--- config.mk ---
export PLATFORM = asap7
export DESIGN_NAME = tmds_encoder_dvi_flat
export DESIGN_NICKNAME = d
export VERILOG_FILES = /design/src/rtl/tmds_encoder_dvi_if.sv /design/src/rtl/tmds_encoder_dvi.sv /design/src/flat_wrapper.sv
export SDC_FILE = /design/constraint.sdc
export NUM_CORES = 1
export LEC_CHECK = 0
export ABC_AREA = 0
export BUFFER_PORTS_ARGS = -buffer_cell BUFx2_ASAP7_75t_R
export CAP_MARGIN = 20
export CORE_ASPECT_RATIO = 1.25
export CORE_UTILIZATION = 45
export CORNER = TC
export CTS_BUF_LIST = BUFx8_ASAP7_75t_R
export DETAILED_ROUTE_END_ITERATION = 8
export PLACE_DENSITY_LB_ADDON = 0.25
export REMOVE_ABC_BUFFERS = 1
export SETUP_SLACK_MARGIN = 15.0
export SLEW_MARGIN = 20
export SYNTH_ARGS = -nofsm -noshare
export SYNTH_HDL_FRONTEND = slang
export SYNTH_SLANG_ARGS = --single-unit
--- constraint.sdc ---
# times in ps, capacitances in fF
create_clock -name clk_pix -period 630 [get_ports clk_pix]
set_clock_uncertainty 10 [all_clocks]
set_input_delay 94.5 -clock clk_pix [delete_from_list [all_inputs] [get_ports clk_pix]]
set_output_delay 94.5 -clock clk_pix [all_outputs]
set_load 2 [all_outputs]
--- src/rtl/tmds_encoder_dvi_if.sv ---
// TMDS channel bus: de/din/ctrl into the encoder, 10-bit symbol out.
// master drives pixel/sync side; slave is the encoder.
interface tmds_encoder_dvi_if;
  logic       de;
  logic [7:0] din;
  logic [1:0] ctrl;
  logic [9:0] dout;

  modport master (
    output de,
    output din,
    output ctrl,
    input  dout
  );

  modport slave (
    input  de,
    input  din,
    input  ctrl,
    output dout
  );
endinterface

--- src/rtl/tmds_encoder_dvi.sv ---
// DVI TMDS encoder, one channel: clk_pix, rst_pix (sync, high), tx.slave (de/din/ctrl -> dout).
// Define TMDS_PIPE_EN to register stage-2 decisions (latency 2 -> 3).
module tmds_encoder_dvi #(
  parameter logic [9:0] RST_SYM = 10'b1101010100
) (
  input  logic clk_pix,
  input  logic rst_pix,
  tmds_encoder_dvi_if.slave tx
);

  logic [3:0] n1d;
  logic       use_xnor;
  logic       qm_acc;
  logic [8:0] qm_c;

  always_comb begin
    n1d = 4'd0;
    for (int i = 0; i < 8; i++)
      n1d = n1d + {3'b000, tx.din[i]};
    use_xnor = (n1d > 4'd4) |
               ((n1d == 4'd4) & ~tx.din[0]);
  end

  always_comb begin
    qm_acc  = tx.din[0];
    qm_c    = 9'd0;
    qm_c[0] = qm_acc;
    for (int i = 1; i < 8; i++) begin
      qm_acc  = use_xnor ? ~(qm_acc ^ tx.din[i])
                         : (qm_acc ^ tx.din[i]);
      qm_c[i] = qm_acc;
    end
    qm_c[8] = ~use_xnor;
  end

  logic [8:0] q_m;
  logic       de_d;
  logic [1:0] ctrl_d;

  always_ff @(posedge clk_pix) begin
    if (rst_pix) begin
      q_m    <= 9'd0;
      de_d   <= 1'b0;
      ctrl_d <= 2'b00;
    end else begin
      q_m    <= qm_c;
      de_d   <= tx.de;
      ctrl_d <= tx.ctrl;
    end
  end

  logic [3:0] n1q_c;
  logic [3:0] n0q_c;

  always_comb begin
    n1q_c = 4'd0;
    for (int i = 0; i < 8; i++)
      n1q_c = n1q_c + {3'b000, q_m[i]};
    n0q_c = 4'd8 - n1q_c;
  end

  logic [8:0] s2_qm;
  logic       s2_de;
  logic [1:0] s2_ctrl;
  logic [3:0] s2_n1;
  logic [3:0] s2_n0;

`ifdef TMDS_PIPE_EN
  always_ff @(posedge clk_pix) begin
    if (rst_pix) begin
      s2_qm   <= 9'd0;
      s2_de   <= 1'b0;
      s2_ctrl <= 2'b00;
      s2_n1   <= 4'd0;
      s2_n0   <= 4'd8;
    end else begin
      s2_qm   <= q_m;
      s2_de   <= de_d;
      s2_ctrl <= ctrl_d;
      s2_n1   <= n1q_c;
      s2_n0   <= n0q_c;
    end
  end
`else
  assign s2_qm   = q_m;
  assign s2_de   = de_d;
  assign s2_ctrl = ctrl_d;
  assign s2_n1   = n1q_c;
  assign s2_n0   = n0q_c;
`endif

  logic signed [4:0] bias;
  logic signed [4:0] bias_n;
  logic signed [4:0] diff;
  logic signed [4:0] two_q8;
  logic signed [4:0] two_nq8;
  logic [9:0]        sym_n;
  logic [9:0]        ctl_sym;
  logic              sel_ctl;
  logic              sel_eq;
  logic              sel_inv;
  logic              sel_pass;

  assign diff    = $signed({1'b0, s2_n1}) -
                   $signed({1'b0, s2_n0});
  assign two_q8  = s2_qm[8] ? 5'sd2 : 5'sd0;
  assign two_nq8 = s2_qm[8] ? 5'sd0 : 5'sd2;

  // Mutually exclusive branch selects.
  always_comb begin
    sel_ctl  = ~s2_de;
    sel_eq   = s2_de &
               ((bias == 5'sd0) | (diff == 5'sd0));
    sel_inv  = s2_de & ~sel_eq &
               (((bias > 5'sd0) & (diff > 5'sd0)) |
                ((bias < 5'sd0) & (diff < 5'sd0)));
    sel_pass = s2_de & ~sel_eq & ~sel_inv;
  end

  always_comb begin
    ctl_sym = 10'b1101010100;
    unique case (s2_ctrl)
      2'b00: ctl_sym = 10'b1101010100;
      2'b01: ctl_sym = 10'b0010101011;
      2'b10: ctl_sym = 10'b0101010100;
      2'b11: ctl_sym = 10'b1010101011;
      default: ctl_sym = 10'b1101010100;
    endcase
  end

  always_comb begin
    sym_n  = ctl_sym;
    bias_n = 5'sd0;
    unique case (1'b1)
      sel_ctl: begin
        sym_n  = ctl_sym;
        bias_n = 5'sd0;
      end
      sel_eq: begin
        sym_n  = {~s2_qm[8], s2_qm[8],
                  s2_qm[8] ? s2_qm[7:0] : ~s2_qm[7:0]};
        bias_n = s2_qm[8] ? bias + diff : bias - diff;
      end
      sel_inv: begin
        sym_n  = {1'b1, s2_qm[8], ~s2_qm[7:0]};
        bias_n = bias + two_q8 - diff;
      end
      sel_pass: begin
        sym_n  = {1'b0, s2_qm[8], s2_qm[7:0]};
        bias_n = bias - two_nq8 + diff;
      end
      default: begin
        sym_n  = ctl_sym;
        bias_n = 5'sd0;
      end
    endcase
  end

  always_ff @(posedge clk_pix) begin
    if (rst_pix) begin
      tx.dout <= RST_SYM;
      bias    <= 5'sd0;
    end else begin
      tx.dout <= sym_n;
      bias    <= bias_n;
    end
  end

endmodule

--- src/flat_wrapper.sv ---
// flat-port wrapper written by rule: the top's interface ports become plain ports
module tmds_encoder_dvi_flat 
#(
  parameter logic [9:0] RST_SYM = 10'b1101010100
)
  (clk_pix, rst_pix, tx_de, tx_din, tx_ctrl, tx_dout);
  tmds_encoder_dvi_if tx_i ();
  input  logic clk_pix;
  input  logic rst_pix;
  input wire logic [$bits(tx_i.de)-1:0] tx_de;
  input wire logic [$bits(tx_i.din)-1:0] tx_din;
  input wire logic [$bits(tx_i.ctrl)-1:0] tx_ctrl;
  output wire logic [$bits(tx_i.dout)-1:0] tx_dout;
  assign tx_i.de = tx_de;
  assign tx_i.din = tx_din;
  assign tx_i.ctrl = tx_ctrl;
  assign tx_dout = tx_i.dout;
  tmds_encoder_dvi #(.RST_SYM(RST_SYM)) u_core (.clk_pix(clk_pix), .rst_pix(rst_pix), .tx(tx_i));
endmodule
==> run metrics, run 1 <==
status complete, no violations; Initial DRT Pass Iterations 4; final worst setup slack 22.4 ps; Final HPWL DP ~370 um; final WL 439 um; placed cells between 300 and 400; Root Buffer BUFx8; Core ar. around 61 um2; hold_buf cts 0; Clk pwr share 0.086; Port Buffer Count 22; Fmax achieved about 1600 MHz; fin. max-slew vios 0; Post-Place Cell Area approximately 32 um2; post-route minimum period between 600 and 700 ps; Main synth FF type DFFHQNx1; Skew-Pair Late Insertion Delay ~48 ps; share of cells above drive strength 1 0.421; R2R Path Start u_core.q_m[1]; largest net degree at the start of global routing 17; setup TNS 0 ps; clock sink count 27; post-CTS resize count 0; Top delay family on crit path adder cells; WL per Instance 1.36 um; Min-Delay Path Class reg2reg; switching share of power 0.402; Die ar. slightly below 100 um2; DR vias/cell between 5 and 6; worst-case vdd ir drop slightly below 3000 uV; Syn Inst Count 222; RSZ-0062 raised after global routing yes; Worst Path Buf+Inv 4; fin cells between 300 and 400; final instance area approximately 33 um2; internal power about 230 uW; via count 1841; Area growth, synth to finish 17.7%; # DRC 0; PD cells between 10000 and 15000 nW/um2; Max transition margin 0.698; CP Capture Type register; sequential power share 0.178; Slew @ Worst Pin between 90 and 100 ps; logic gate share of total power 0.736; Top cell by count, worst path FAx1; global-route wire length before repair between 700 and 800 um; asr flop ratio synth 0; Worst EP arrival 633 ps; H-tree levels 1; remaining antenna violation count after routing 0; post-synthesis cell area 28.4 um2; Pwr Total ~390 uW; Req. time, crit path roughly 660 ps; max incr delay on CP approximately 66 ps; CP Launch Point u_core.q_m[1]; CTS Buf Count 3; Tcrit/Tclk final 0.965; Die Wd ~9.1 um; M2 WL 146 um; Hold Path Origin u_core.bias[0]; Mean Syn Cell Area about 0.13 um2; total track usage 0.0575; # rows 32; critical path peak fanout 4; Placer Congestion around 0.54; critical path class reg2reg; clock-pin slew on the worst setup and hold paths 21 ps; CP Launch Type register; Pleak ~0.026 uW; Syn. warnings 1; critical path, cell by cell XNOR2x2, FAx1, INVx1, FAx1, FAx1, INVx1, FAx1, BUFx3, INVx1, AO21x1, AO32x1, AO21x1, FAx1, XOR2x2, OR3x1, NOR2x1, OA31x2; distinct cell type count after synthesis 32; final setup violation count 0; Synth Register Bits 27; Die H around 11 um; register area share after synthesis 0.277; M4 WL post-DR ~30 um; GRT Residual Overflow 0; vias in the first global route between 1500 and 2000; Net Switching 156 uW; clock tree buffer depth 2; dpl ws -49.2 ps; n_diodes 0; DR WL M3 250 um; max_cap viols 0; # nets final between 200 and 300; io pins 23; Slowest cell on crit path FAx1; initial drt markers 19; CTS tree built; Starting Density 0.464; Hold Vio Cnt, Final 0
## layout by cell type (no fill, tap or decap), types with 5 or more instances in the layout
cell | synthesis | layout
AND3x1 | 7 | 7
AOI221x1 | 5 | 5
XOR2x2 | 9 | 9
BUFx3 | 0 | 15
OA21x2 | 5 | 5
OA211x2 | 6 | 6
OR3x1 | 7 | 7
FAx1 | 14 | 14
NOR2x1 | 12 | 12
DFFHQNx1 | 27 | 27
INVx1 | 42 | 42
AO21x1 | 13 | 13
XNOR2x2 | 14 | 14
AND2x2 | 19 | 19
NAND2x1 | 6 | 6
BUFx2 | 3 | 22
OR2x2 | 8 | 8
AO32x1 | 5 | 5
## final cells by class
cell class	instances	area [um2]
Sequential cell	27	7.87
Multi-Input combinational cell	148	18.2
Clock buffer	3	0.525
Inverter	42	1.84
Tap cell	64	1.87
Fill cell	331	27.7
Timing Repair Buffer	38	3.06
Clock inverter	1	0.0875
## registers in the layout, indices dropped and copies added (netlist names)
register,cells
u_core.bias,5
u_core.de_d,1
u_core.ctrl_d,2
u_core.q_m,9
u_core.tx.dout,10
## synth_stat cells (6+ instances only)
cell type / n / area [um2]
NAND2x1: 6 / 0.525
OR2x2: 8 / 0.700
XNOR2x2: 14 / 2.25
INVx1: 42 / 1.84
AND3x1: 7 / 0.612
DFFHQNx1: 27 / 7.87
AO21x1: 13 / 1.14
NOR2x1: 12 / 1.05
XOR2x2: 9 / 1.44
OR3x1: 7 / 0.612
AND2x2: 19 / 1.66
FAx1: 14 / 2.86
OA211x2: 6 / 0.700
## repair_timing
action	CTS	global route
endpoints found under the setup margin	13	2
gates cloned	0	0
setup buffers	2	5
hold endpoints to repair	0	0
pin swaps	1	5
## worst register-to-register path: stages, from the launching register on
cell and delay [ps]:
DFFHQNx1 59, XNOR2x2 41, FAx1 50, INVx1 20, FAx1 66, FAx1 33
INVx1 22, FAx1 50, BUFx3 29, INVx1 11, AO21x1 20, AO32x1 29
AO21x1 25, FAx1 25, XOR2x2 33, OR3x1 32, NOR2x1 13, OA31x2 26
## path summary, 6_finish.rpt
| kind | end | slack, ps | cells past startpoint |
|---|---|---|---|
| hold reg to reg | u_core.bias[0] | 52 | 2 |
| setup / recovery | u_core.bias[4] | 22 | 17 |
| setup reg to reg | u_core.bias[4] | 22 | 17 |
| hold / removal | u_core.bias[0] | 52 | 2 |
## cells by family (layout without fill, tap and decap cells)
logic type	after synthesis	after routing	share of synthesized area
AOI/OAI and AO/OA	43	43	0.186
and+or+nand+nor	65	65	0.207
buffers and inverters	47	84	0.0827
xor gates and xnor gates	24	24	0.136
adders and majority gates	16	16	0.110
DFF	27	27	0.277
## metal layers
metal  vias to the layer above  GRT usage  part of all wire
M4                          16     0.0160             0.068
M7                           -          0                 0
M2                         991      0.108              0.33
M3                          70      0.133              0.57
M5                           0     0.0180             0.025
M1                         764          -                 -
M6                           0          0                 0
## power by group through the flow
stage | combinational [uW] | clock, uW | sequential (uW)
6_report | 286 | 33.6 | 69.2
5_1_grt | 300 | 35.9 | 69.6
4_1_cts | 272 | 34.2 | 69.3
3_5_place_dp | 264 | 0 | 71.4
3_3_place_gp | 261 | 0 | 71.3
2_1_floorplan | 223 | 0 | 71.1
## per-stage QoR
stage | hold slack (ps) | utilization
after floorplan | 48.5 | -
after global placement | 52.0 | 0.526
after detailed placement | 52.9 | 0.526
after CTS | 52.9 | 0.539
after global routing | 52.8 | 0.547
final | 51.8 | 0.547
No activity file was read; power rests on OpenSTA's default activity.
==> run 2, diff against run 1 <==
RECOVER_POWER = 100   (was unset)
==> run metrics, run 2 (synthesized netlist as in run 1, its figures left out) <==
status complete, no violations; hold_buf cts 0 (unchanged); Tcrit/Tclk final 0.964 (about the same); Fmax achieved 1650 MHz (about the same); Largest regs u_core.tx.dout: 10 flops, u_core.q_m: 9 flops, u_core.bias: 5 flops; Die H 10.9 um (unchanged); final WL 439 um (unchanged); Port Buffer Count 22 (unchanged); Die Wd 9.10 um (unchanged); most flop-heavy register u_core.tx.dout; final worst setup slack 22.4 ps (+0.0440 ps); Root Buffer BUFx8; WHS 52.1 ps (+0.311 ps); Slew @ Worst Pin 96.3 ps (-0.455 ps); # rows 32 (unchanged); H-tree levels 1 (unchanged); critical path class reg2reg; via count 1827 (-0.76%); Final HPWL DP 370 um (unchanged); n_diodes 0 (unchanged); remaining antenna violation count after routing 0 (unchanged); global-route wire length before repair 749 um (unchanged); WL per Instance 1.36 um (unchanged); CP Launch Type register; Pleak 0.0259 uW (-1.0%); commonest non-fill, non-tap cells in the layout INVx1, DFFHQNx1, BUFx2; final core occ 0.544 (-0.00262); initial drt markers 22 (+3); Max transition margin 0.699 (+0.00142); clock sink count 27 (unchanged); RSZ-0062 raised after global routing yes; CP Capture Type register; io pins 23 (unchanged); clock-pin slew on the worst setup and hold paths 21 ps (about the same); # nets final 287 (unchanged); Min-Delay Path Class reg2reg; total track usage 0.0575 (unchanged); Area growth, synth to finish 17.2%; Starting Density 0.464 (unchanged); Placer Congestion 0.535 (unchanged); clock tree buffer depth 2 (unchanged); largest net degree at the start of global routing 17 (unchanged); fill count 336 (+1.5%); Worst EP arrival 633 ps (about the same); setup TNS 0 ps (unchanged); Req. time, crit path 656 ps (about the same); fin. max-slew vios 0 (unchanged); Hold Vio Cnt, Final 0 (unchanged); most common cell after layout, fill and taps aside INVx1; Die ar. 99.0 um2 (unchanged); vias in the first global route 1816 (unchanged); PD cells 11500 nW/um2 (-1.0%); worst-case vdd ir drop 2880 uV (-2.1%); final setup violation count 0 (unchanged); CTS tree built; DR vias/cell 5.66 (-0.76%); GRT Residual Overflow 0 (unchanged); Initial DRT Pass Iterations 3 (-1); Core ar. 61.1 um2 (unchanged); number of flip-flops under the largest register name 10 (unchanged); max_cap viols 0 (unchanged); dpl ws -49.2 ps (unchanged); CTS Buf Count 3 (unchanged); Skew-Pair Late Insertion Delay 48 ps (about the same); critical path peak fanout 4 (unchanged); post-route minimum period 608 ps (-0.0440 ps); share of cells above drive strength 1 0.413 (-0.00772); # DRC 0 (unchanged)
-- run 2: cell types whose count changed in the layout (fill, tap and decap cells not counted) --
cell    delta
AO32x2     -1
BUFx3      -1
NOR2x1     +1
AO32x1     +1
BUFx2      +2
BUFx6f     -1
NOR2x2     -1
-- run 2: metal layers --
metal / wire, um / up-vias / global-route usage
M2: 149 / 992 / 0.108
M4: 28 / 12 / 0.0160
M1: - / 764 / -
M5: 11 / 0 / 0.0180
M3: 249 / 59 / 0.133
M6: 0 / 0 / 0
M7: 0 / - / 0
-- run 2: worst paths after layout --
check                  from             end  slack (ps)  cells after the start
max           u_core.q_m[1]  u_core.bias[4]          22                     17
min          u_core.bias[0]  u_core.bias[0]          52                      2
max reg2reg   u_core.q_m[1]  u_core.bias[4]          22                     17
min reg2reg  u_core.bias[0]  u_core.bias[0]          52                      2
-- run 2: critical path, stage by stage (launching register included) --
cell	delay, ps
DFFHQNx1	59
XNOR2x2	41
FAx1	50
INVx1	20
FAx1	66
FAx1	33
INVx1	22
FAx1	50
BUFx3	29
INVx1	11
AO21x1	20
AO32x1	29
AO21x1	25
FAx1	25
XOR2x2	33
OR3x1	32
NOR2x1	13
OA31x2	26
-- run 2: per-stage QoR --
step	cells	instance area, um2	power, uW
5_1_grt	323	33.3	400
4_1_cts	318	32.9	375
3_3_place_gp	312	32.1	332
3_5_place_dp	312	32.1	335
2_1_floorplan	217	27.9	294
6_report	323	33.3	383
-- run 2: final cells by class --
cell class | instances | area, um2 | area share
multi-input combinational | 148 | 18.1 | 0.544
sequential | 27 | 7.87 | 0.237
timing repair buffer | 38 | 2.97 | 0.0894
tap | 64 | 1.87 | 0.0561
inverter | 42 | 1.84 | 0.0552
clock buffer | 3 | 0.525 | 0.0158
clock inverter | 1 | 0.0875 | 0.00263
-- run 2: power by group --
group / total [uW] / internal [uW] / leakage, uW / switching [uW]
sequential: 69.2 / 62.2 / 0.00607 / 7.01
combinational: 280 / 148 / 0.0190 / 132
clock: 33.8 / 17.1 / 0.000819 / 16.7
-- run 2: repair_timing --
action | in CTS | in global routing
setup buffers | 2 | 5
gates cloned | 0 | 0
resized for setup | 0 | 0
setup endpoints to repair | 13 | 2
hold endpoints to repair | 0 | 0
pin swaps | 1 | 5
==> run 3, diff against run 2 <==
PLACE_DENSITY_LB_ADDON = 0.15   (was 0.25)
==> run metrics, run 3 (synthesized netlist as in run 1, its figures left out) <==
# DRC 0 (unchanged); Slew @ Worst Pin 97.0 ps (+0.699 ps); Top cell by count, worst path FAx1; Area growth, synth to finish 17.5%; post-route minimum period 603 ps (-4.76 ps); DR WL M3 253 um (+1.6%); fin cells 324 (+0.31%); dpl ws -45.6 ps (+3.58 ps); Tcrit/Tclk final 0.957 (-0.00756); clock-pin slew on the worst setup and hold paths 19 ps (-2 ps); via count 1800 (-1.5%); PD cells 11600 nW/um2 (+0.63%); Max transition margin 0.697 (-0.00219); CP Launch Type register; hold_buf cts 0 (unchanged); M4 WL post-DR 20 um (-29%); RSZ-0062 raised after global routing yes; fin. max-slew vios 0 (unchanged); global-route wire length before repair 779 um (+4.0%); M2 WL 151 um (+1.3%); WL per Instance 1.34 um (-1.4%); Core ar. 61.1 um2 (unchanged); Starting Density 0.464 (unchanged); worst-case vdd ir drop 2850 uV (-0.76%); GRT Residual Overflow 0 (unchanged); final WL 434 um (-1.1%); Skew-Pair Late Insertion Delay 48 ps (about the same); final worst setup slack 27.2 ps (+4.76 ps); most common cell after layout, fill and taps aside INVx1; status complete, no violations; CTS tree built; Min-Delay Path Class reg2reg; Largest regs u_core.tx.dout: 10 flops, u_core.q_m: 9 flops, u_core.bias: 5 flops; H-tree levels 1 (unchanged); max incr delay on CP 69 ps (+3 ps); most flop-heavy register u_core.tx.dout; CP Capture Type register; initial drt markers 29 (+32%); DR vias/cell 5.56 (-1.8%); Root Buffer BUFx8; total track usage 0.0603 (+0.00279); clock tree buffer depth 2 (unchanged); Port Buffer Count 22 (unchanged); # nets final 288 (+0.35%); final setup violation count 0 (unchanged); Worst EP arrival 630 ps (-4 ps); Placer Congestion 0.529 (-1.1%); critical path class reg2reg; # rows 32 (unchanged); post-CTS resize count 0 (unchanged); clock sink count 27 (unchanged); remaining antenna violation count after routing 0 (unchanged); critical path, cell by cell XNOR2x2, FAx1, INVx1, FAx1, FAx1, INVx1, FAx1, BUFx3, INVx1, AO21x1, AO32x1, AO21x1, FAx1, XOR2x2, OR3x1, NOR2x1, OA31x2; Hold Vio Cnt, Final 0 (unchanged); Req. time, crit path 657 ps (about the same); CTS Buf Count 3 (unchanged); Final HPWL DP 373 um (+0.73%); Die H 10.9 um (unchanged); Initial DRT Pass Iterations 4 (+1); share of cells above drive strength 1 0.415 (+0.00226); commonest non-fill, non-tap cells in the layout INVx1, DFFHQNx1, BUFx2; fill count 352 (+4.8%); Slowest cell on crit path FAx1; io pins 23 (unchanged); critical path peak fanout 4 (unchanged); max_cap viols 0 (unchanged); Pleak 0.0260 uW (+0.28%); placed cells 313 (+0.32%); number of flip-flops under the largest register name 10 (unchanged); largest net degree at the start of global routing 17 (unchanged); Die Wd 9.10 um (unchanged); Die ar. 99.0 um2 (unchanged); Fmax achieved 1660 MHz (+0.79%); n_diodes 0 (unchanged); setup TNS 0 ps (unchanged); vias in the first global route 1842 (+1.4%)
==> run 3: changes by cell type in the layout (fill, tap and decap cells not counted) <==
cell and change:
BUFx3 +1
==> run 3: critical path, delay by kind of cell, from the launching register on <==
family                     cells  cell delay [ps]
AOI/OAI and AO/OA              4              101
xor gates and xnor gates       2               74
adders and majority gates      5              225
buffers and inverters          4               80
DFF                            1               58
and+or+nand+nor                2               44
==> run 3: area by class of cell <==
class	count	area (um2)	share of cell area
multi-input combinational	148	18.1	0.543
clock buffer	3	0.525	0.0157
timing repair buffer	39	3.06	0.0918
inverter	42	1.84	0.0551
sequential	27	7.87	0.236
clock inverter	1	0.0875	0.00262
tap	64	1.87	0.0560
==> run 3: repair_timing <==
| item | in CTS | in global routing |
|---|---|---|
| setup buffers | 2 | 5 |
| hold endpoints to repair | 0 | 0 |
| pin swaps | 1 | 5 |
| setup endpoints to repair | 12 | 2 |
==> run 3: stage by stage <==
step / util / cell area (um2) / power [uW] / hold WS (ps)
floorplan: - / 27.9 / 294 / 48.5
detailed placement: 0.527 / 32.2 / 336 / 51.6
global placement: 0.527 / 32.2 / 334 / 51.7
CTS: 0.540 / 33.0 / 376 / 51.9
finish: 0.546 / 33.3 / 386 / 52.0
global route: 0.546 / 33.3 / 403 / 53.1
==> run 3: power breakdown <==
part / internal, uW / leakage (uW) / switching, uW
registers: 62.2 / 0.00607 / 7.04
logic: 151 / 0.0191 / 132
clock network: 17.1 / 0.000819 / 17.0
total: 230 / 0.0260 / 156
==> run 3: worst paths after layout <==
check                      start              to  slack, ps  cells past startpoint
setup / recovery   u_core.q_m[0]  u_core.bias[4]         27                     17
hold / removal    u_core.bias[0]  u_core.bias[0]         52                      2
setup reg to reg   u_core.q_m[0]  u_core.bias[4]         27                     17
hold reg to reg   u_core.bias[0]  u_core.bias[0]         52                      2
==> run 3: per-layer routing <==
metal,up-vias,track usage,share of wire
M7,-,0,0
M6,0,0,0
M5,0,0.0180,0.018
M4,10,0.0130,0.046
M3,51,0.142,0.58
M2,973,0.115,0.35
M1,766,-,-
